## config.mk

```make
export PLATFORM = ihp-sg13g2
export DESIGN_NAME = pc_transfer_unit
export DESIGN_NICKNAME = d
export VERILOG_FILES = /design/src/rtl/pc_transfer_unit.sv
export SDC_FILE = /design/constraint.sdc
export NUM_CORES = 1
export LEC_CHECK = 0
export BUFFER_PORTS_ARGS = -buffer_cell sg13g2_buf_2
export CAP_MARGIN = 0
export CORE_MARGIN = 20
export CORE_UTILIZATION = 45
export CTS_BUF_LIST = sg13g2_buf_16
export CTS_CLUSTER_SIZE = 6
export DETAILED_ROUTE_END_ITERATION = 10
export GPL_TIMING_DRIVEN = 0
export PLACE_DENSITY = 0.72
export SLEW_MARGIN = 20
export SYNTH_ARGS = -nofsm -noshare
export SYNTH_HDL_FRONTEND = slang
export SYNTH_SLANG_ARGS = --single-unit
```

## constraint.sdc

```tcl
create_clock -name clk -period 2.2 [get_ports clk]
set_input_delay 0.55 -clock clk [delete_from_list [all_inputs] [get_ports clk]]
set_output_delay 0.55 -clock clk [all_outputs]
set_load 0.01 [all_outputs]
```

## src/rtl/pc_transfer_unit.sv

```systemverilog
// Program-counter transfer unit: ALU cache register, a serialising PC save channel
// (MSB first, valid/ready) and a PC load channel that assembles bytes LSB first.
module pc_transfer_unit #(
   parameter int BYTE_W     = 8,
   parameter int PC_BYTES   = 2,
   parameter int CACHE_INIT = 192
) (
   input  logic                         clk,
   input  logic                         reset,
   input  logic                         flush,
   input  logic [BYTE_W-1:0]            alu_out,
   input  logic                         cache_write,
   output logic [BYTE_W-1:0]            cache_out,
   input  logic [BYTE_W*PC_BYTES-1:0]   pc,
   input  logic                         save_start,
   input  logic                         save_ready,
   output logic                         save_valid,
   output logic [BYTE_W-1:0]            save_out,
   output logic                         save_last,
   output logic                         save_busy,
   input  logic [BYTE_W-1:0]            mem_out,
   input  logic                         load_start,
   input  logic                         load_valid,
   output logic [BYTE_W*PC_BYTES-1:0]   load_out,
   output logic                         load_done,
   output logic                         load_busy
);

   localparam int PC_W  = BYTE_W * PC_BYTES;
   localparam int IDX_W = (PC_BYTES > 1) ? $clog2(PC_BYTES) : 1;
   localparam logic [IDX_W-1:0] LAST_IDX = IDX_W'(PC_BYTES - 1);

   typedef enum logic {S_IDLE, S_SEND} save_st_t;
   typedef enum logic {L_IDLE, L_RECV} load_st_t;

   save_st_t            save_st_q, save_st_d;
   logic [PC_W-1:0]     shift_q, shift_d;
   logic [IDX_W-1:0]    idx_q, idx_d;
   logic                save_valid_q, save_valid_d;
   logic [BYTE_W-1:0]   save_out_q, save_out_d;
   logic                save_last_q, save_last_d;
   logic                save_busy_q, save_busy_d;

   load_st_t            load_st_q, load_st_d;
   logic [IDX_W-1:0]    cnt_q, cnt_d;
   logic [PC_W-1:0]     asm_q, asm_d;
   logic [PC_W-1:0]     load_out_q, load_out_d;
   logic                load_done_q, load_done_d;
   logic                load_busy_q, load_busy_d;

   logic [BYTE_W-1:0]   cache_q, cache_d;

   always_comb begin
      cache_d = cache_write ? alu_out : cache_q;
   end

   // Save channel: the snapshot shifts left so the byte on offer is always the top one.
   always_comb begin
      save_st_d = save_st_q;
      shift_d   = shift_q;
      idx_d     = idx_q;
      if (flush) begin
         save_st_d = S_IDLE;
      end else if (save_st_q == S_IDLE) begin
         if (save_start) begin
            shift_d   = pc;
            idx_d     = LAST_IDX;
            save_st_d = S_SEND;
         end
      end else if (save_ready) begin
         if (idx_q == '0) begin
            save_st_d = S_IDLE;
         end else begin
            idx_d   = idx_q - IDX_W'(1);
            shift_d = shift_q << BYTE_W;
         end
      end
      save_valid_d = (save_st_d == S_SEND);
      save_busy_d  = (save_st_d == S_SEND);
      save_last_d  = (save_st_d == S_SEND) && (idx_d == '0);
      save_out_d   = (save_st_d == S_SEND) ? shift_d[PC_W-1 -: BYTE_W] : '0;
   end

   // Load channel: load_out only ever receives a fully assembled word.
   always_comb begin
      load_st_d   = load_st_q;
      cnt_d       = cnt_q;
      asm_d       = asm_q;
      load_out_d  = load_out_q;
      load_done_d = 1'b0;
      if (flush) begin
         load_st_d = L_IDLE;
         asm_d     = '0;
      end else if (load_st_q == L_IDLE) begin
         if (load_start) begin
            cnt_d     = '0;
            asm_d     = '0;
            load_st_d = L_RECV;
         end
      end else if (load_valid) begin
         for (int k = 0; k < PC_BYTES; k++) begin
            if (cnt_q == IDX_W'(k)) begin
               asm_d[k*BYTE_W +: BYTE_W] = mem_out;
            end
         end
         if (cnt_q == LAST_IDX) begin
            load_out_d  = asm_d;
            load_done_d = 1'b1;
            load_st_d   = L_IDLE;
         end else begin
            cnt_d = cnt_q + IDX_W'(1);
         end
      end
      load_busy_d = (load_st_d == L_RECV);
   end

   always_ff @(posedge clk or posedge reset) begin
      if (reset) begin
         cache_q      <= BYTE_W'(CACHE_INIT);
         save_st_q    <= S_IDLE;
         shift_q      <= '0;
         idx_q        <= '0;
         save_valid_q <= 1'b0;
         save_out_q   <= '0;
         save_last_q  <= 1'b0;
         save_busy_q  <= 1'b0;
         load_st_q    <= L_IDLE;
         cnt_q        <= '0;
         asm_q        <= '0;
         load_out_q   <= '0;
         load_done_q  <= 1'b0;
         load_busy_q  <= 1'b0;
      end else begin
         cache_q      <= cache_d;
         save_st_q    <= save_st_d;
         shift_q      <= shift_d;
         idx_q        <= idx_d;
         save_valid_q <= save_valid_d;
         save_out_q   <= save_out_d;
         save_last_q  <= save_last_d;
         save_busy_q  <= save_busy_d;
         load_st_q    <= load_st_d;
         cnt_q        <= cnt_d;
         asm_q        <= asm_d;
         load_out_q   <= load_out_d;
         load_done_q  <= load_done_d;
         load_busy_q  <= load_busy_d;
      end
   end

   assign cache_out  = cache_q;
   assign save_valid = save_valid_q;
   assign save_out   = save_out_q;
   assign save_last  = save_last_q;
   assign save_busy  = save_busy_q;
   assign load_out   = load_out_q;
   assign load_done  = load_done_q;
   assign load_busy  = load_busy_q;

endmodule

```

* Word-level counts from Yosys, hierarchy flattened
Cells that the tools add are included.
Storage, ports and cells: input bits 40, output and inout port bits 37, flip-flop bits (word level) 70, word-level logic and storage cells 63
Operators by class: reduce and logical (&&, ||, !) cells 8, eq/ne operators 4, bitwise logic cells 2, multiplexer cells 35, add/subtract/negate cells 2
Operator list (count):
- $mux 16 | 9
- $mux 8 | 3
- $mux 1 | 23
- $reduce_and 4->1 | 2
- $ne 2x2->1 const B | 3
- $reduce_bool 2->1 | 2
- $ne 3x3->1 const B | 1
- $reduce_and 3->1 | 1
- $reduce_bool 3->1 | 1
- $not 1->1 | 2
- $reduce_and 2->1 | 1
- $add 1x1->1 const B | 1
- $logic_and 1x1->1 | 1
- $sub 1x1->1 const B | 1

* Depth between registers and ports, before layout
Gate-level depths: netlist of the first run.
word-level depth 7, mapped depth 6, gate-level depth less buffers 4

* Worst setup path after synthesis of the first run
Ideal clock, no wire load.
path type input to register, start point in save_ready, end point reg shift_q[10], arrival time 1.074 ns, required time 2.076 ns, stages on the path 6, setup slack 1.002 ns, setup time 0.124 ns, buffers on the path 2, cells stage by stage nand3_1 > and2_1 > buf_4 > nor2_2 > buf_8 > o21ai_1
On the way: word-level cells in the longest chain between the ends 3
RTL lines:
- from (decl) | RTL line 16 | input logic save_ready,
- $mux 16 | RTL line 70 | end else if (save_ready) begin
- $mux 16 | RTL line 64 | end else if (save_st_q == S_IDLE) begin
- $mux 16 | RTL line 62 | if (flush) begin
- via shift_d[10] | RTL line 37 | logic [PC_W-1:0] shift_q, shift_d;
- to (signal assigned) | RTL line 136 | shift_q <= shift_d;
- to (decl) | RTL line 37
The timed path passes the listed nets, and every way through them passes these cells. The select of a mux whose other input is x is not followed. A chain may end at the register's enable or synchronous reset.

* Worst setup path in the final report of the first run
Same ends and word-level chain as after synthesis.

==> metrics.cfg, run 1 <==
[critical_path]
r2r_cells=8
crit_buf_inv=5
crit_family=buffers and inverters
critPathMostFrequentCell=buf_1
crit_fanout=8
startpoint_type=primary input
max_stage_delay_ns=0.21
r2r_slack_ns=0.74
path_cells=buf_2 -> nand3_1 -> and2_1 -> buf_4 -> buf_1 -> nor2_2 -> buf_8 -> buf_1 -> o21ai_1
critPathRequiredTime_ns=2.28
critPathArrivalTime_ns=1.65
cpMaxStageDelayCell=nor2_2
cp_num_cells=9
path_class=in -> reg
end_kind=register

[min_path]
hold_class=reg -> reg
whs_path_depth=2

[clock_network]
htreeDepth=4
clock_latency_ns=0.21
ctsHoldBuffers=0
numCtsBuffers=17
cts_tree=built
cts_num_sinks=62
postCtsSetupBuffers=0
clockRootBuffer=buf_16
ctsResizeCount=0
cts_buffer_depth=2
clkTransAtPathRegs_ns=0.02

[power_and_ir_drop]
internal-power_mw=3.000
power_density_mw_per_mm2=579.5
p_switching_mw=0.5902
seq_power_share=0.497
power_frac_comb=0.083
irDropWorstVdd_uv=3873
sw_frac_of_total=0.1644
clkPwrFrac=0.420
power_leakage_nw=281.8

[global_routing]
grt_util_all_layers=0.06459
antenna_found_initial=0
grt_pass1_vias=2004
grt_max_degree=17
grt-ovfl-total=0
grt_pass1_wl_mm=13.74

[layout]
fillers=490
utilization=0.6255
syn2layout_area_growth_pct=34.13
antenna_cells=0
fin_nets=362
drive_gt1_frac=0.3230

[drt]
wire_per_inst_um=27.90
first_iter_violations=98
firstDrtPassIters=4
via_count=1835
routed_wl_mm=8.983
drc=0
ant_nets=0
vias_per_cell=5.699

[die]
start_util=0.4663
tap_cells=0
row_count=26
dieArea_mm2=0.01997
fp.dieW_um=141.3
core-area_mm2=0.009907
pin_count=77
fp.dieH_um=141.3

[sta]
drv_slew=0
drv_fanout=1
skew_ns=0.005914
hold_viol=0
max_freq_mhz=634.4
grt_setup_unrepaired=no
setup_viol=0
period_minus_slack_ns=1.576
hold_ws_ns=0.2930
slew-limit-headroom=0.8625
tightest_slew_ns=0.3448
setup_ws_ns=0.6237
post-route-period-util=0.7165

[place]
dp_hpwl_mm=6.943
dp_slack_ns=0.4161
place_congestion=0.5084
io_buffers=74

[synth]
synth_common_cells=dfrbpq_1 (62), inv_1 (23), mux2_1 (22)
ys_types=22
syn_inst=212
synthTopCellsByArea=dfrbpq_1 (66%), mux2_1 (8.6%), o21ai_1 (3.7%), a21oi_1 (2.7%), inv_1 (2.7%)
synth_nets=252
syn_area_mm2=0.004619
avgSynthCellArea_um2=21.79
synth_flop_cell=dfrbpq_1
yosys_warnings=1
synth-seq-cells=62
yosysTopAreaCellShare=0.6575
ys_seq_area_frac=0.6575
synth_top_area_cell=dfrbpq_1
synth_most_common_cell=dfrbpq_1

[status]
violations=fanout limit
outcome=finished with violations

[job]
maxCapViolations=0

## layer usage
layer	part of all wire	GRT usage	wire length [µm]
Metal2	0.58	0.1733	5239
Metal3	0.41	0.09508	3710
Metal4	0.0036	0	32
Metal5	0	0	0
## sequential cells by signal, summed over array words and instances, names as in the netlist, 8 cells and up
register,count
cache_out,8
save_out,8
shift_q,16
asm_q,8
load_out,16
## path summary, 6_finish.rpt
| kind | start | endpoint |
|---|---|---|
| worst max-delay path | save_ready | shift_q[10] |
| worst min-delay path | shift_q[15] | save_out[7] |
| worst max register to register | save_busy | shift_q[10] |
| worst min register to register | shift_q[15] | save_out[7] |
| max in group asynchronous | reset | save_out[5] |
| min in group asynchronous | reset | save_last |
## tightest hold or removal path, stage by stage, from the launching register on
cell and delay (ns):
dfrbpq_1 0.17, nand2_1 0.04, a21oi_1 0.05
## metrics by stage
stage | power [mW] | std cells | cell area [µm²] | TNS [ns]
after floorplan | 1.947 | 212 | 4619 | 0
after global placement | 2.081 | 286 | 5291 | -3.559
after detailed placement | 2.099 | 303 | 5414 | 0
after CTS | 3.618 | 322 | 6196 | 0
after global routing | 3.693 | 322 | 6196 | 0
final | 3.591 | 322 | 6196 | 0
## cell type report
type | count | area (µm²) | area share
Buffer | 9 | 139.7 | 0.02255
Clock buffer | 17 | 771.1 | 0.1245
Clock inverter | 2 | 10.89 | 0.001757
Inverter | 23 | 125.2 | 0.02021
Multi-Input combinational cell | 118 | 1317 | 0.2126
Sequential cell | 62 | 3037 | 0.4902
Timing Repair Buffer | 91 | 794.7 | 0.1283
## power by group through the flow
stage	Sequential [mW]	Combinational, mW	Clock [mW]
3_3_place_gp	1.79	0.287	0
3_5_place_dp	1.80	0.303	0
6_report	1.78	0.299	1.51
4_1_cts	1.79	0.305	1.53
2_1_floorplan	1.81	0.142	0
5_1_grt	1.80	0.331	1.56
## cells in the final DEF, fill, tap and decap left out
cell | netlist | final
nand3_1 | 10 | 10
o21ai_1 | 19 | 19
mux2_1 | 22 | 22
and2_1 | 9 | 9
nor2_1 | 5 | 5
buf_1 | 3 | 20
nand2_1 | 10 | 10
buf_16 | 0 | 17
dfrbpq_1 | 62 | 62
nor2_2 | 2 | 2
a22oi_1 | 8 | 8
buf_8 | 4 | 4
nor2b_1 | 1 | 1
a21o_1 | 9 | 9
nand2_2 | 1 | 1
nor2b_2 | 2 | 2
nor3_2 | 2 | 2
or2_1 | 1 | 1
a21oi_1 | 14 | 14
buf_2 | 1 | 75
buf_4 | 1 | 1
nand2b_1 | 3 | 3
inv_1 | 23 | 25
## logic make-up after synthesis
logic type | share of synthesized area
flip-flops | 0.6575
multiplexers | 0.08642
buffers and inverters | 0.05735
AO/OA/AOI/OAI | 0.1083
AND/OR/NAND/NOR | 0.09034
Power figures use the tool's default switching activity.
==> inputs of run 2 (changes only) <==
==> constraint.sdc (replaced) <==
create_clock -name clk -period 1.6 [get_ports clk]
set_input_delay 0.4 -clock clk [delete_from_list [all_inputs] [get_ports clk]]
set_output_delay 0.4 -clock clk [all_outputs]
set_load 0.01 [all_outputs]
==> run 2 against run 1 <==
The flow still finishes with violations (fanout limit). Wire length barely moved. Global-route usage about the same. Sequential share of layout area fell by 0.072 points. Setup slack lost 0.49 ns. Final cell count up 0.31%. First-iteration DRC count up 3.1%. Total power up 38%. Via count increased by 2.1%. Register-to-register slack worse by 0.61 ns. Highest routed layer unchanged.
==> metrics.cfg, run 2 (synthesized netlist as in run 1, its figures left out) <==
[status]
outcome=finished with violations
violations=fanout limit

[drt]
wirelength_metal2_mm=4.939  ; -5.7%
route.metal4.wl_um=183  ; +470%
first_iter_violations=101  ; +3.1%
routed_wl_mm=8.981  ; about the same
drc=0  ; unchanged
wl_metal3_mm=3.858  ; +4.0%
routed.top_layer=Metal4
via_count=1873  ; +2.1%
firstDrtPassIters=4  ; unchanged
ant_nets=0  ; unchanged
vias_per_cell=5.799  ; +1.8%
wire_per_inst_um=27.80  ; -0.33%

[sta]
grt_setup_unrepaired=no
tns_ns=0  ; unchanged
setup_ws_ns=0.1300  ; -0.4937 ns
skew_ns=0.006811  ; +0.0008967 ns
drv_slew=0  ; unchanged
setup_viol=0  ; unchanged
tightest_slew_ns=0.3631  ; +0.01835 ns
hold_viol=0  ; unchanged
max_freq_mhz=680.3
drv_fanout=1  ; unchanged
period_minus_slack_ns=1.470
slew-limit-headroom=0.8552  ; -0.007319
hold_ws_ns=0.2948  ; +0.001764 ns
post-route-period-util=0.9187

[clock_network]
cts_num_sinks=62  ; unchanged
cts_tree=built
ctsHoldBuffers=0  ; unchanged
clockRootBuffer=buf_16
clock_latency_ns=0.21  ; about the same
postCtsSetupBuffers=0  ; unchanged
ctsResizeCount=0  ; unchanged
htreeDepth=4  ; unchanged
cts_buffer_depth=2  ; unchanged
numCtsBuffers=17  ; unchanged
clkTransAtPathRegs_ns=0.02  ; about the same

[layout]
final_area_mm2=0.006205  ; +0.15%
utilization=0.6264  ; +0.0009160
mostFrequentLayoutCell=buf_2
layout.cells.non_filler=323  ; +0.31%
fin_nets=363  ; +0.28%
final_cell_mix=buf_2 (75), dfrbpq_1 (62), inv_1 (24), mux2_1 (22), buf_1 (21)
fillers=489  ; -0.20%
drive_gt1_frac=0.3251  ; +0.002096
syn2layout_area_growth_pct=34.33
antenna_cells=0  ; unchanged

[power_and_ir_drop]
p_total_mw=4.939  ; +38%
clkPwrFrac=0.420  ; about the same
p_switching_mw=0.8131  ; +38%
power_density_mw_per_mm2=795.9  ; +37%
power_leakage_nw=283.9  ; +0.76%
seq_power_share=0.497  ; about the same
internal-power_mw=4.125  ; +38%
irDropWorstVdd_uv=6366  ; +64%
sw_frac_of_total=0.1646  ; +0.0002603
power_frac_comb=0.083  ; about the same

[critical_path]
end_kind=register
max_stage_delay_ns=0.26  ; +0.05 ns
startpoint_type=register
critPathArrivalTime_ns=1.55  ; -0.10 ns
critPathRequiredTime_ns=1.68  ; -0.60 ns
crit_fanout=8  ; unchanged
cp_num_cells=8  ; -1
crit_family=buffers and inverters
r2r_start=save_busy
path_class=reg -> reg
worstSetupEndpoint=shift_q[12]
critPathMostFrequentCell=buf_1
r2r_cells=8  ; unchanged
worstReg2RegEnd=shift_q[12]
path_cells=nand3_1 -> and2_1 -> buf_4 -> buf_1 -> nor2_2 -> buf_8 -> buf_1 -> o21ai_1
crit_buf_inv=4  ; -1
cpMaxStageDelayCell=dfrbpq_1
r2r_slack_ns=0.13  ; -0.61 ns
critPathLaunch=save_busy

[place]
dp_cells=304  ; +0.33%
place_congestion=0.5036  ; -0.94%
io_buffers=74  ; unchanged
placed_cell_area_mm2=0.005423  ; +0.17%
dp_slack_ns=-0.04009  ; -0.4562 ns
dp_hpwl_mm=6.968  ; +0.36%

[die]
core-area_mm2=0.009907  ; unchanged
fp.dieH_um=141.3  ; unchanged
row_count=26  ; unchanged
tap_cells=0  ; unchanged
dieArea_mm2=0.01997  ; unchanged
fp.dieW_um=141.3  ; unchanged
pin_count=77  ; unchanged
start_util=0.4663  ; unchanged

[global_routing]
grt_pass1_wl_mm=13.82  ; +0.58%
grt_max_degree=17  ; unchanged
antenna_found_initial=0  ; unchanged
grt_pass1_vias=2052  ; +2.4%
grt_util_all_layers=0.06479  ; +0.0002046
grt-ovfl-total=0  ; unchanged

[min_path]
hold_class=reg -> reg
whs_path_depth=2  ; unchanged

[job]
maxCapViolations=0  ; unchanged

-- run 2: changes by cell type in the layout (fill, tap and decap cells not counted) --
cell	previous run	this run
buf_1	20	21
inv_1	25	24
inv_2	0	1
-- run 2: area by class of cell --
type	instances	area, µm²	share of cell area
multi-input combinational	118	1317	0.2123
inverter	23	127.0	0.02047
buffer	9	139.7	0.02251
clock buffer	17	771.1	0.1243
clock inverter	2	10.89	0.001754
sequential	62	3037	0.4895
timing repair buffer	92	802.0	0.1292
-- run 2: power groups by stage --
stage / clock (mW) / combinational (mW) / sequential, mW
3_5_place_dp: 0 / 0.418 / 2.47
3_3_place_gp: 0 / 0.394 / 2.46
4_1_cts: 2.10 / 0.421 / 2.46
6_report: 2.07 / 0.410 / 2.46
5_1_grt: 2.15 / 0.456 / 2.47
2_1_floorplan: 0 / 0.195 / 2.48
-- run 2: metal layers --
metal   up-vias  GRT usage
Metal5        -          0
Metal4        0          0
Metal3       26    0.09436
Metal2      860     0.1752
Metal1      987          -
-- run 2: worst min-delay path: stages, from the launching register on --
cell and delay (ns):
dfrbpq_1 0.17, inv_1 0.03, o21ai_1 0.05
-- run 2: worst min-delay path by stage --
stage | from | end | slack [ns]
final | shift_q[14] | shift_q[14] | 0.29
after global placement | shift_q[15] | save_out[7] | 0.28
after CTS | shift_q[11] | save_out[3] | 0.29
after floorplan | cache_out[6] | cache_out[6] | 0.27
after detailed placement | shift_q[11] | save_out[3] | 0.29
after global routing | shift_q[9] | save_out[1] | 0.31
